===== config.mk =====
export PLATFORM = asap7
export DESIGN_NAME = frame_sched
export DESIGN_NICKNAME = d
export VERILOG_FILES = /design/src/rtl/frame_sched.sv
export SDC_FILE = /design/constraint.sdc
export NUM_CORES = 1
export LEC_CHECK = 0
export ABC_AREA = 1
export BUFFER_PORTS_ARGS = -buffer_cell BUFx4_ASAP7_75t_R
export CAP_MARGIN = 20
export CORE_AREA = 2 2 14.3 14.5
export CORNER = BC
export DETAILED_ROUTE_END_ITERATION = 12
export DIE_AREA = 0 0 16.3 16.5
export GPL_ROUTABILITY_DRIVEN = 0
export PLACE_DENSITY = 0.9
export SYNTH_ARGS = -nofsm -noshare
export SYNTH_HDL_FRONTEND = slang
export SYNTH_SLANG_ARGS = --single-unit

===== constraint.sdc =====
# times in ps, capacitances in fF
create_clock -name clk -period 380 [get_ports clk]
set_input_delay 19 -clock clk [delete_from_list [all_inputs] [get_ports clk]]
set_output_delay 19 -clock clk [all_outputs]
set_load 2 [all_outputs]

===== src/rtl/frame_sched.sv =====
// Round-robin frame scheduler: grants one requester at a time, loads its frame
// into the addressed switch-instance serializer and waits for completion or timeout.
module frame_sched #(
  parameter int NUM_SW_INST = 5,
  parameter int FRAME_WIDTH = 32,
  parameter int TIMEOUT     = 16,
  localparam int GID_W      = (NUM_SW_INST > 1) ? $clog2(NUM_SW_INST) : 1
) (
  input  logic                               clk,
  input  logic                               rst,
  input  logic [NUM_SW_INST-1:0]             req_valid,
  input  logic [NUM_SW_INST*FRAME_WIDTH-1:0] req_frame,
  output logic [NUM_SW_INST-1:0]             req_ready,
  output logic [NUM_SW_INST-1:0]             load_out,
  output logic [FRAME_WIDTH-1:0]             frame_out,
  input  logic [NUM_SW_INST-1:0]             done_in,
  output logic [GID_W-1:0]                   grant_id,
  output logic                               busy,
  output logic                               timeout_err
);

  typedef enum logic [1:0] {
    ST_IDLE  = 2'd0,
    ST_ISSUE = 2'd1,
    ST_WAIT  = 2'd2
  } state_t;

  localparam logic [7:0]       TO_LAST    = 8'(TIMEOUT - 1);
  localparam logic [GID_W-1:0] LAST_INIT  = GID_W'(NUM_SW_INST - 1);
  localparam logic [7:0]       CNT_MAX    = 8'hFF;

  state_t                   state_r;
  logic [GID_W-1:0]         last_grant_r;
  logic [GID_W-1:0]         grant_id_r;
  logic [FRAME_WIDTH-1:0]   frame_r;
  logic [NUM_SW_INST-1:0]   load_r;
  logic [7:0]               wait_cnt_r;

  logic                     win_found_s;
  logic [GID_W-1:0]         win_idx_s;
  logic [NUM_SW_INST-1:0]   win_onehot_s;
  logic [FRAME_WIDTH-1:0]   win_frame_s;
  logic                     done_g_s;
  logic                     timeout_hit_s;

  // Search from last+1 upward with wrap; an out-of-range last is treated as the top index.
  function automatic logic [GID_W:0] rr_pick(input logic [NUM_SW_INST-1:0] valid,
                                             input logic [GID_W-1:0]       last);
    logic             found;
    logic [GID_W-1:0] pick;
    logic [GID_W-1:0] idx_g;
    int               base;
    int               idx;
    found = 1'b0;
    pick  = '0;
    if (int'(last) >= NUM_SW_INST) begin
      base = NUM_SW_INST - 1;
    end else begin
      base = int'(last);
    end
    for (int k = 1; k <= NUM_SW_INST; k++) begin
      idx = base + k;
      if (idx >= NUM_SW_INST) begin
        idx = idx - NUM_SW_INST;
      end else begin
        idx = idx;
      end
      idx_g = GID_W'(idx);
      if (!found && valid[idx_g]) begin
        found = 1'b1;
        pick  = idx_g;
      end else begin
        found = found;
      end
    end
    return {found, pick};
  endfunction

  // Arbitration winner and its frame slice for the current IDLE cycle.
  always_comb begin
    {win_found_s, win_idx_s} = rr_pick(req_valid, last_grant_r);
    win_onehot_s = NUM_SW_INST'(1'b1) << win_idx_s;
    win_frame_s  = '0;
    for (int i = 0; i < NUM_SW_INST; i++) begin
      if (GID_W'(i) == win_idx_s) begin
        win_frame_s = req_frame[i*FRAME_WIDTH +: FRAME_WIDTH];
      end else begin
        win_frame_s = win_frame_s;
      end
    end
  end

  // Completion and abort qualifiers; done for the granted instance beats the timeout.
  always_comb begin
    done_g_s      = done_in[grant_id_r];
    timeout_hit_s = (state_r == ST_WAIT) && (wait_cnt_r == TO_LAST) && !done_g_s;
  end

  // Accept strobe and abort pulse are same-cycle indications, suppressed under reset.
  always_comb begin
    if (!rst && (state_r == ST_IDLE) && win_found_s) begin
      req_ready = win_onehot_s;
    end else begin
      req_ready = '0;
    end
    if (!rst && timeout_hit_s) begin
      timeout_err = 1'b1;
    end else begin
      timeout_err = 1'b0;
    end
  end

  // Scheduler FSM with registered frame, grant and load outputs.
  always_ff @(posedge clk) begin
    if (rst) begin
      state_r      <= ST_IDLE;
      last_grant_r <= LAST_INIT;
      grant_id_r   <= '0;
      frame_r      <= '0;
      load_r       <= '0;
      wait_cnt_r   <= 8'd0;
    end else begin
      case (state_r)
        ST_IDLE: begin
          if (win_found_s) begin
            frame_r    <= win_frame_s;
            grant_id_r <= win_idx_s;
            load_r     <= win_onehot_s;
            wait_cnt_r <= 8'd0;
            state_r    <= ST_ISSUE;
          end else begin
            load_r     <= '0;
            state_r    <= ST_IDLE;
          end
        end
        ST_ISSUE: begin
          load_r     <= '0;
          wait_cnt_r <= 8'd0;
          state_r    <= ST_WAIT;
        end
        ST_WAIT: begin
          load_r <= '0;
          if (done_g_s || (wait_cnt_r == TO_LAST)) begin
            last_grant_r <= grant_id_r;
            state_r      <= ST_IDLE;
          end else begin
            if (wait_cnt_r != CNT_MAX) begin
              wait_cnt_r <= wait_cnt_r + 8'd1;
            end else begin
              wait_cnt_r <= wait_cnt_r;
            end
            state_r <= ST_WAIT;
          end
        end
        default: begin
          load_r     <= '0;
          wait_cnt_r <= 8'd0;
          state_r    <= ST_IDLE;
        end
      endcase
    end
  end

  assign load_out  = load_r;
  assign frame_out = frame_r;
  assign grant_id  = grant_id_r;
  assign busy      = (state_r == ST_ISSUE) || (state_r == ST_WAIT);

endmodule


### Yosys cells after proc, flatten, opt, wreduce, memory -nomap -nowiden

Cells that the tools add are included.

* flip-flop bits (word level): 53
* bits of input ports: 172
* output and inout bits: 47
* word-level logic and storage cells: 108

* $add $sub $neg: 11
* order comparisons: 12
* equality and inequality tests: 11
* shifts and indexed selects: 1
* mux-type cells: 42
* bitwise operators: 2
* reductions and logical operators: 23

Operators with widths (number)
* $mux 32: 5
* $mux 3: 11
* $lt 3x4->1 const B: 6
* $mux 8: 3
* $ge 4x3->1 const B: 5
* $bmux 1 s3: 6
* $pmux 8 s2: 1
* $sub 3x3->3 const B: 5
* $mux 1: 13
* $logic_and 1x1->1: 9
* $add 3x2->4 const B: 2
* $add 3x3->4 const B: 2
* $add 8x1->8 const B: 1
* $eq 8x4->1 const B: 1
* $ne 8x8->1 const B: 1
* $eq 2x3->1 const A: 2
* $logic_not 1->1: 6
* $ne 2x2->1 const B: 3
* $pmux 2 s3: 1
* $mux 5: 1
* $shl 1x3->5 const A: 1
* $add 3x1->4 const B: 1
* $reduce_and 2->1: 2
* $eq 1x3->1 const A: 1
* other kinds (11): 13

### Logic depth before layout (Yosys ltp)

Gate-level depths: netlist of run 1.

* word-level depth: 26
* mapped depth: 19
* mapped depth without buffers: 17

### Worst setup path before layout of run 1

Ideal clock, no wire load.

* path type: reg-to-reg
* start: register last_grant_r[1]
* end: register frame_r[23], in the netlist frame_out[23]
* library setup time: 15.4 ps
* arrival time: 314.4 ps
* data required time: 364.6 ps
* path slack: 50.3 ps
* stages on the path, launching flop included: 20
* buffers on the path: 2
* period minus slack after synthesis: 329.7 ps
* cell sequence: DFFHQNx1 BUFx6f INVx2 NAND2x2 NAND2x2 OAI21x1 NAND2x1 AOI21x1 INVx1 NOR2x2 NAND2x2 NOR2x2 NAND2x2 NOR2x2 NOR2x1 NAND2x1 NOR2x2 BUFx6f AOI21x1 NAND2x2

* cells in the longest elaborated chain, start to end: 26
* elaborated cells between the ends (all ways): 61
* those cells by class: 10 x add/sub; 6 x order compare; 4 x eq/ne; 31 x mux; 10 x reduce/logical

Ends and longest elaborated chain
* start: declaration: line 33 `logic [GID_W-1:0] last_grant_r;`
* start signal: assignment: line 144 `last_grant_r <= grant_id_r;`
* $ge 3x3->1: line 56 `if (int'(last) >= NUM_SW_INST) begin`
* $mux 3 (*): line 56
* $add 3x1->4: line 62 `idx = base + k;`
* $ge 4x3->1 or $sub 3x3->3 (tied branches): line 63, 64
* $mux 3: line 63 `if (idx >= NUM_SW_INST) begin`
* $bmux 1 s3: line 69 `if (!found && valid[idx_g]) begin`
* $mux 1 (not written as such): line 69
* $mux 1: line 69
* [... 6 more ...]
* $logic_not 1->1: line 69
* $logic_and 1x1->1: line 69
* $mux 1: line 69
* $logic_not 1->1: line 69
* $logic_and 1x1->1: line 69
* $mux 3: line 69
* $logic_not 3->1: line 85 `if (GID_W'(i) == win_idx_s) begin`
* $mux 32 (5 in a row): line 85
* end signal: assignment: line 126 `frame_r <= win_frame_s;`
* end: declaration: line 35 `logic [FRAME_WIDTH-1:0] frame_r;`

Mark *: on every way between the ends. The rest lies on a longest branch, timed or not. The select of a mux whose other input is x is not followed.
A chain may end at the register's enable or synchronous reset.

### Worst setup path in the final report of run 1

* start: register last_grant_r[2]
* end: output req_ready[0]

* cells in the longest elaborated chain, start to end: 22
* elaborated cells between the ends (all ways): 53
* those cells by class: 10 x add/sub; 6 x order compare; 1 x shift; 27 x mux; 9 x reduce/logical

Ends and longest elaborated chain
* $ge 3x3->1: line 56
* $mux 3 (*): line 56
* $add 3x1->4: line 62
* $ge 4x3->1 or $sub 3x3->3 (tied branches): line 63, 64
* $mux 3: line 63
* $bmux 1 s3: line 69
* $mux 1 (not written as such): line 69
* $mux 1: line 69
* [... 6 more ...]
* $logic_not 1->1: line 69
* $logic_and 1x1->1: line 69
* $mux 1: line 69
* $logic_not 1->1: line 69
* $logic_and 1x1->1: line 69
* $mux 3 or $mux 1 (tied branches): line 69
* $shl 1x3->5 or $logic_and 1x1->1 (tied branches): line 82, 101
* $mux 5 (*): line 101 `if (!rst && (state_r == ST_IDLE) && win_found_s) begin`
* end: declaration: line 13 `output logic [NUM_SW_INST-1:0] req_ready,`

Marked as above.

==> flow_summary.json, run 1 <==
{
  "die_area_um2": 269.0,
  "drc_errors": 0,
  "die_w_um": 16.30,
  "clock_path_buffers": 2,
  "cpMostUsedCell": "NAND2x2",
  "grt-ovfl-total": 0,
  "fin_util_pct": 74.65,
  "ys_seq_area_share_pct": 19.62,
  "finalSetupViolCount": 0,
  "layoutNonFillerInstCount": 1067,
  "drtAntennaViolNets": 0,
  "core_um2": 148.3,
  "clk_latency_ps": 46,
  "ys_warn_count": 1,
  "critPathMaxFanout": 7,
  "grt_pass1_vias": 6730,
  "nNetsFinal": 1148,
  "grt_max_degree": 44,
  "drt_iter0_drc": 113,
  "cts.clk_slew.worst_paths_ps": 23,
  "worst-path-buf-inv": 3,
  "r2r_cells": 20,
  "synthToLayoutAreaGrowth_pct": 40.54,
  "async_flop_share_pct": 0,
  "hold_viol": 0,
  "cts_root_buf": "BUFx4",
  "syn-mean-instance-area_um2": 0.1153,
  "crit_path_end_kind": "primary output",
  "cp.required_ps": 361,
  "cp-start-kind": "register",
  "p_leak_nw": 74.73,
  "yosysTopAreaCell": "DFFHQNx1",
  "cts_sinks": 53,
  "grt_use_total_pct": 10.72,
  "min_path_type": "input port to register",
  "initial_core_util_pct": 53.12,
  "num_rows": 45,
  "ys_top_cells_by_area": "DFFHQNx1, OAI21x1, NAND3x1",
  "syn_area_um2": 78.76,
  "startpoint": "last_grant_r[2]",
  "cp_slowest_cell": "DFFHQNx2",
  "hpwl_um": 1887,
  "reg2reg_setup_slack_ps": 10,
  "slowest_delay_ps": 60,
  "cp.depth": 16,
  "relSlewSlack_pct": 71.56,
  "place_ws_ps": 18.96,
  "reg2reg_from": "last_grant_r[2]",
  "dp.cells": 976,
  "crit_family": "simple AND/OR/NAND/NOR gates",
  "viasPerCell": 6.751,
  "synthDistinctLibCells": 32,
  "vdd_ir_drop_max_v": 0.003293,
  "fin_ws_ps": 8.510,
  "cap_violations": 0,
  "synth_fp_nets": 855,
  "r2r_end": "frame_out[14]",
  "grt_pass1_wl_um": 3624,
  "die_y_um": 16.50,
  "fin_crit_sh_pct": 97.76,
  "cts_buffers": 5,
  "drv_slew": 0,
  "critical_path_arrival_ps": 352,
  "period_minus_slack_ps": 371.5,
  "post_drt_wl_per_cell_um": 2.293,
  "status": "finished clean",
  "wl_m3_um": 1124,
  "cts_tree": "built",
  "syn_inst": 683,
  "crit_chain": "NAND2x2 -> BUFx6f -> NAND2x2 -> OAI21x1 -> NAND2x1 -> AOI21x1 -> INVx2 -> NOR2x2 -> NAND2x2 -> NOR2x2 -> NAND2x2 -> NOR2x1 -> NOR2x2 -> NAND2x2 -> NOR2x2 -> BUFx4",
  "diodes": 0,
  "fill_cells": 687,
  "io_buffer_count": 218,
  "wl_m4_um": 321,
  "p_per_area_nw_per_um2": 9966,
  "ys.flop_type": "DFFHQNx1",
  "ys_ff_latch": 53,
  "dr.pass1.iters": 4,
  "drive_gt1_share_pct": 40.63,
  "criticalPathCategory": "register to primary output",
  "drt_wl_total_um": 2447,
  "endpoint": "req_ready[0]",
  "pin_count": 219,
  "synth_top_cell_area_share_pct": 19.62,
  "m2_length_um": 784,
  "tns_ps": 0,
  "h-tree-depth": 2,
  "clock.fmax_mhz": 2692,
  "finClkSkew_ps": 3.221,
  "worst_slew_pin_slew_ps": 91.01,
  "num_vias": 7203,
  "ys_top_cells_by_count": "INVx1, OAI21x1, NAND2x1"
}
## cell usage in the layout (no fill, tap or decap)
| master | synthesis | routed |
|---|---|---|
| OAI21x1 | 113 | 113 |
| OR4x1 | 2 | 2 |
| NAND2x1 | 85 | 83 |
| BUFx4f | 3 | 2 |
| AND5x1 | 2 | 2 |
| NOR3x1 | 3 | 3 |
| OAI22x1 | 1 | 1 |
| AO32x1 | 1 | 1 |
| BUFx10 | 0 | 1 |
| BUFx4 | 3 | 224 |
| OR2x2 | 1 | 1 |
| NAND3x1 | 74 | 73 |
| AND3x1 | 14 | 14 |
| INVx2 | 1 | 4 |
| AO31x2 | 1 | 1 |
| OA211x2 | 4 | 4 |
| AOI211x1 | 1 | 1 |
| NOR2x1 | 61 | 59 |
| INVx4 | 1 | 1 |
| DFFHQNx1 | 53 | 50 |
| AO21x1 | 19 | 19 |
| DFFHQNx2 | 0 | 3 |
| BUFx12f | 0 | 1 |
| AND2x2 | 5 | 5 |
| AOI21x1 | 46 | 46 |
| BUFx2 | 17 | 59 |
| BUFx3 | 7 | 38 |
| NAND2x2 | 20 | 22 |
| NOR2x2 | 9 | 11 |
| OR5x1 | 1 | 1 |
| INVx1 | 113 | 110 |
| NAND3x2 | 0 | 1 |
| AO22x1 | 2 | 2 |
| OA21x2 | 10 | 10 |
| BUFx24 | 0 | 1 |
| BUFx6f | 9 | 8 |
## kinds of logic after synthesis
logic type	count (synthesis)	synth area share [%]
buffers and inverters	155	11.46
and+or+nand+nor	277	40.19
DFF	53	19.62
AOI/OAI and AO/OA	198	28.73
## worst reg2reg max path, stage by stage (launching register included)
cell and delay, ps:
DFFHQNx2 60, NAND2x2 27, BUFx6f 17, NAND2x2 9
OAI21x1 12, NAND2x1 11, AOI21x1 17, INVx2 12
NOR2x2 16, BUFx6f 17, NAND3x1 10, NOR2x1 10
NOR2x1 12, NAND2x2 13, BUFx3 25, BUFx6f 30
NAND3x1 21, NAND2x1 13, OAI21x1 9, NAND2x1 10
BUFx2 14
## stage by stage
stage	cell area, µm²	power (mW)	hold WS [ps]
floorplan	78.76	0.7262	22.26
global placement	102.5	0.9010	36.83
detailed placement	102.5	0.9058	37.77
CTS	108.8	1.083	0.02792
global route	110.7	1.138	0.3159
finish	110.7	1.103	1.072
## routing by layer
metal	track usage, %	share of wire, %	vias up
M6	0	0	0
M4	3.742	13	134
M7	0	0	-
M5	5.790	8.9	0
M3	20.84	46	555
M2	22.05	32	3723
M1	-	-	2791
## sequential cells by signal (all words and copies together) (netlist names)
register	flops
frame_out	32
wait_cnt_r	8
grant_id	3
load_out	5
state_r	2
last_grant_r	3
## power by group
part,total [mW],internal (mW),switching (mW)
logic,0.644,0.290,0.354
registers,0.313,0.281,0.0317
clock network,0.146,0.0735,0.0730
total,1.10,0.645,0.458
## final cells by class
type | instances | area, µm² | area share (%)
Tap cell | 90 | 2.624 | 2.371
Clock buffer | 8 | 1.094 | 0.9879
Timing Repair Buffer | 326 | 31.70 | 28.64
Multi-Input combinational cell | 475 | 54.65 | 49.37
Inverter | 115 | 5.132 | 4.636
Sequential cell | 53 | 15.50 | 14.00
## timing repair
action	CTS	global route
hold buffers	51	6
pin swaps	7	6
endpoints found under the setup margin	5	20
cloned	0	1
gates resized for setup	9	6
setup buffers	13	13
hold endpoints to repair	36	5
## worst min path at each step
| stage | start | depth (start not counted) | slack (ps) | to |
|---|---|---|---|---|
| 2_1_floorplan | req_frame[10] | 2 | 22 | frame_out[10] |
| 3_3_place_gp | rst | 2 | 37 | wait_cnt_r[4] |
| 3_5_place_dp | rst | 2 | 38 | wait_cnt_r[2] |
| 4_1_cts | req_frame[137] | 5 | 0.03 | frame_out[9] |
| 5_1_grt | req_frame[137] | 5 | 0.3 | frame_out[9] |
| 6_report | req_frame[131] | 5 | 1 | frame_out[3] |
Power figures use the tool's default switching activity.
==> inputs of run 2 (changes only) <==
--- a/config.mk
+++ b/config.mk
@@ -8,10 +8,10 @@
 export ABC_AREA = 1
 export BUFFER_PORTS_ARGS = -buffer_cell BUFx4_ASAP7_75t_R
 export CAP_MARGIN = 20
-export CORE_AREA = 2 2 14.3 14.5
+export CORE_AREA = 3 3 15.3 15.5
 export CORNER = BC
 export DETAILED_ROUTE_END_ITERATION = 12
-export DIE_AREA = 0 0 16.3 16.5
+export DIE_AREA = 0 0 18.3 18.5
 export GPL_ROUTABILITY_DRIVEN = 0
 export PLACE_DENSITY = 0.9
 export SYNTH_ARGS = -nofsm -noshare
==> flow_summary.json, run 2 (synthesis results as in run 1) <==
{
  "clk_latency_ps": 45,
  "clock.fmax_mhz": 2685,
  "die_y_um": 18.50,
  "reg2reg_from": "last_grant_r[2]",
  "final_common_cell": "BUFx4",
  "fin_area_um2": 110.4,
  "cp-start-kind": "register",
  "final_cell_mix": "BUFx4, OAI21x1, INVx1, NAND2x1, NAND3x1",
  "nNetsFinal": 1130,
  "startpoint": "last_grant_r[2]",
  "reg2reg_setup_slack_ps": 20,
  "initial_core_util_pct": 52.88,
  "num_vias": 6800,
  "cts_buffers": 5,
  "min_path_cells": 5,
  "min_path_type": "input port to register",
  "status": "finished clean",
  "cts.clk_slew.worst_paths_ps": 21,
  "relSlewSlack_pct": 75.80,
  "holdWs_ps": 1.112,
  "cts_root_buf": "BUFx4",
  "drtAntennaViolNets": 0,
  "viasPerCell": 6.495,
  "vdd_ir_drop_max_v": 0.002843,
  "p_leak_nw": 75.43,
  "drc_errors": 0,
  "diodes": 0,
  "hold_path_startpoint": "req_frame[128]",
  "die_w_um": 18.30,
  "grt_pass1_vias": 6709,
  "synthToLayoutAreaGrowth_pct": 40.12,
  "grt_use_total_pct": 8.700,
  "rsz0062_at_grt": "yes",
  "criticalPathCategory": "register to primary output",
  "dpl-instance-area_um2": 102.7,
  "critPathMaxFanout": 16,
  "fin_util_pct": 74.10,
  "cap_violations": 0,
  "clock_path_buffers": 2,
  "worst_slew_pin_slew_ps": 77.44,
  "h-tree-depth": 2,
  "finClkSkew_ps": 3.427,
  "die_area_um2": 338.6,
  "drive_gt1_share_pct": 39.60,
  "period_minus_slack_ps": 372.4,
  "critical_path_arrival_ps": 353,
  "num_rows": 45,
  "r2r_cells": 20,
  "grt-ovfl-total": 0,
  "fin_crit_sh_pct": 98.00,
  "pin_count": 219,
  "finalPower_mw": 1.063,
  "grt_pass1_wl_um": 3693,
  "grt_max_degree": 35,
  "drv_slew": 0,
  "drt_wl_total_um": 2485,
  "core_um2": 148.9,
  "cp.required_ps": 361,
  "crit_path_end_kind": "primary output",
  "p_per_area_nw_per_um2": 9630,
  "largest_reg_flops": 32,
  "hpwl_um": 2053,
  "drt_iter0_drc": 100,
  "finalSetupViolCount": 0,
  "post_drt_wl_per_cell_um": 2.373,
  "hold_viol": 0,
  "cts_tree": "built",
  "cts_sinks": 53,
  "dr.pass1.iters": 2,
  "io_buffer_count": 218
}
==> run 2: report_power, final <==
part           switching (mW)  leakage [nW]  internal, mW  total (mW)
clock                  0.0663         0.609        0.0497       0.116
combinational           0.348          66.1         0.286       0.634
sequential             0.0312          8.69         0.281       0.312
==> run 2: area by class of cell <==
| cell class | instances | area (µm²) |
|---|---|---|
| fillers | 723 | 38.58 |
| repair buffers | 308 | 31.41 |
| flip-flops and latches | 53 | 15.50 |
| multi-input cells | 475 | 54.97 |
| clock buffers | 6 | 0.7436 |
| well taps | 90 | 2.624 |
| inverters | 115 | 5.118 |
==> run 2: per-stage QoR <==
stage	cells	setup WS [ps]	setup TNS, ps
5_1_grt	1047	-6.388	-8.141
6_report	1047	7.607	0
4_1_cts	1033	-0.03647	-0.03647
2_1_floorplan	683	50.27	0
3_5_place_dp	973	11.48	0
3_3_place_gp	973	17.96	0
==> run 2: critical path, stage by stage, from the launching register on <==
cell,delay [ps]
DFFHQNx2,58
BUFx3,20
NAND2x2,10
NAND2x2,16
OAI21x1,10
NAND2x1,15
AOI21x1,17
INVx2,12
NOR2x2,13
NAND2x2,12
NOR2x2,15
NAND2x2,16
NOR2x1,15
NOR2x2,13
NAND2x2,10
NOR2x2,12
BUFx12f,18
BUFx4,21
==> run 2: worst paths after layout <==
kind                    to
max reg2reg   frame_out[5]
min reg2reg  wait_cnt_r[5]
max           req_ready[0]
min           frame_out[0]
==> run 2: layer usage <==
metal / wire (µm) / track usage (%)
M2: 756 / 15.10
M3: 1068 / 15.95
M4: 347 / 5.683
M5: 313 / 6.414
M6: 0 / 0
M7: 0 / 0
==> run 2: repair_timing <==
action                     CTS  global route
hold buffers                38             0
setup buffers               15            14
gates resized for setup     22            12
pin swaps                    7             8
gates cloned                 1             0
hold endpoints to repair    36             0
setup endpoints to repair    5             5
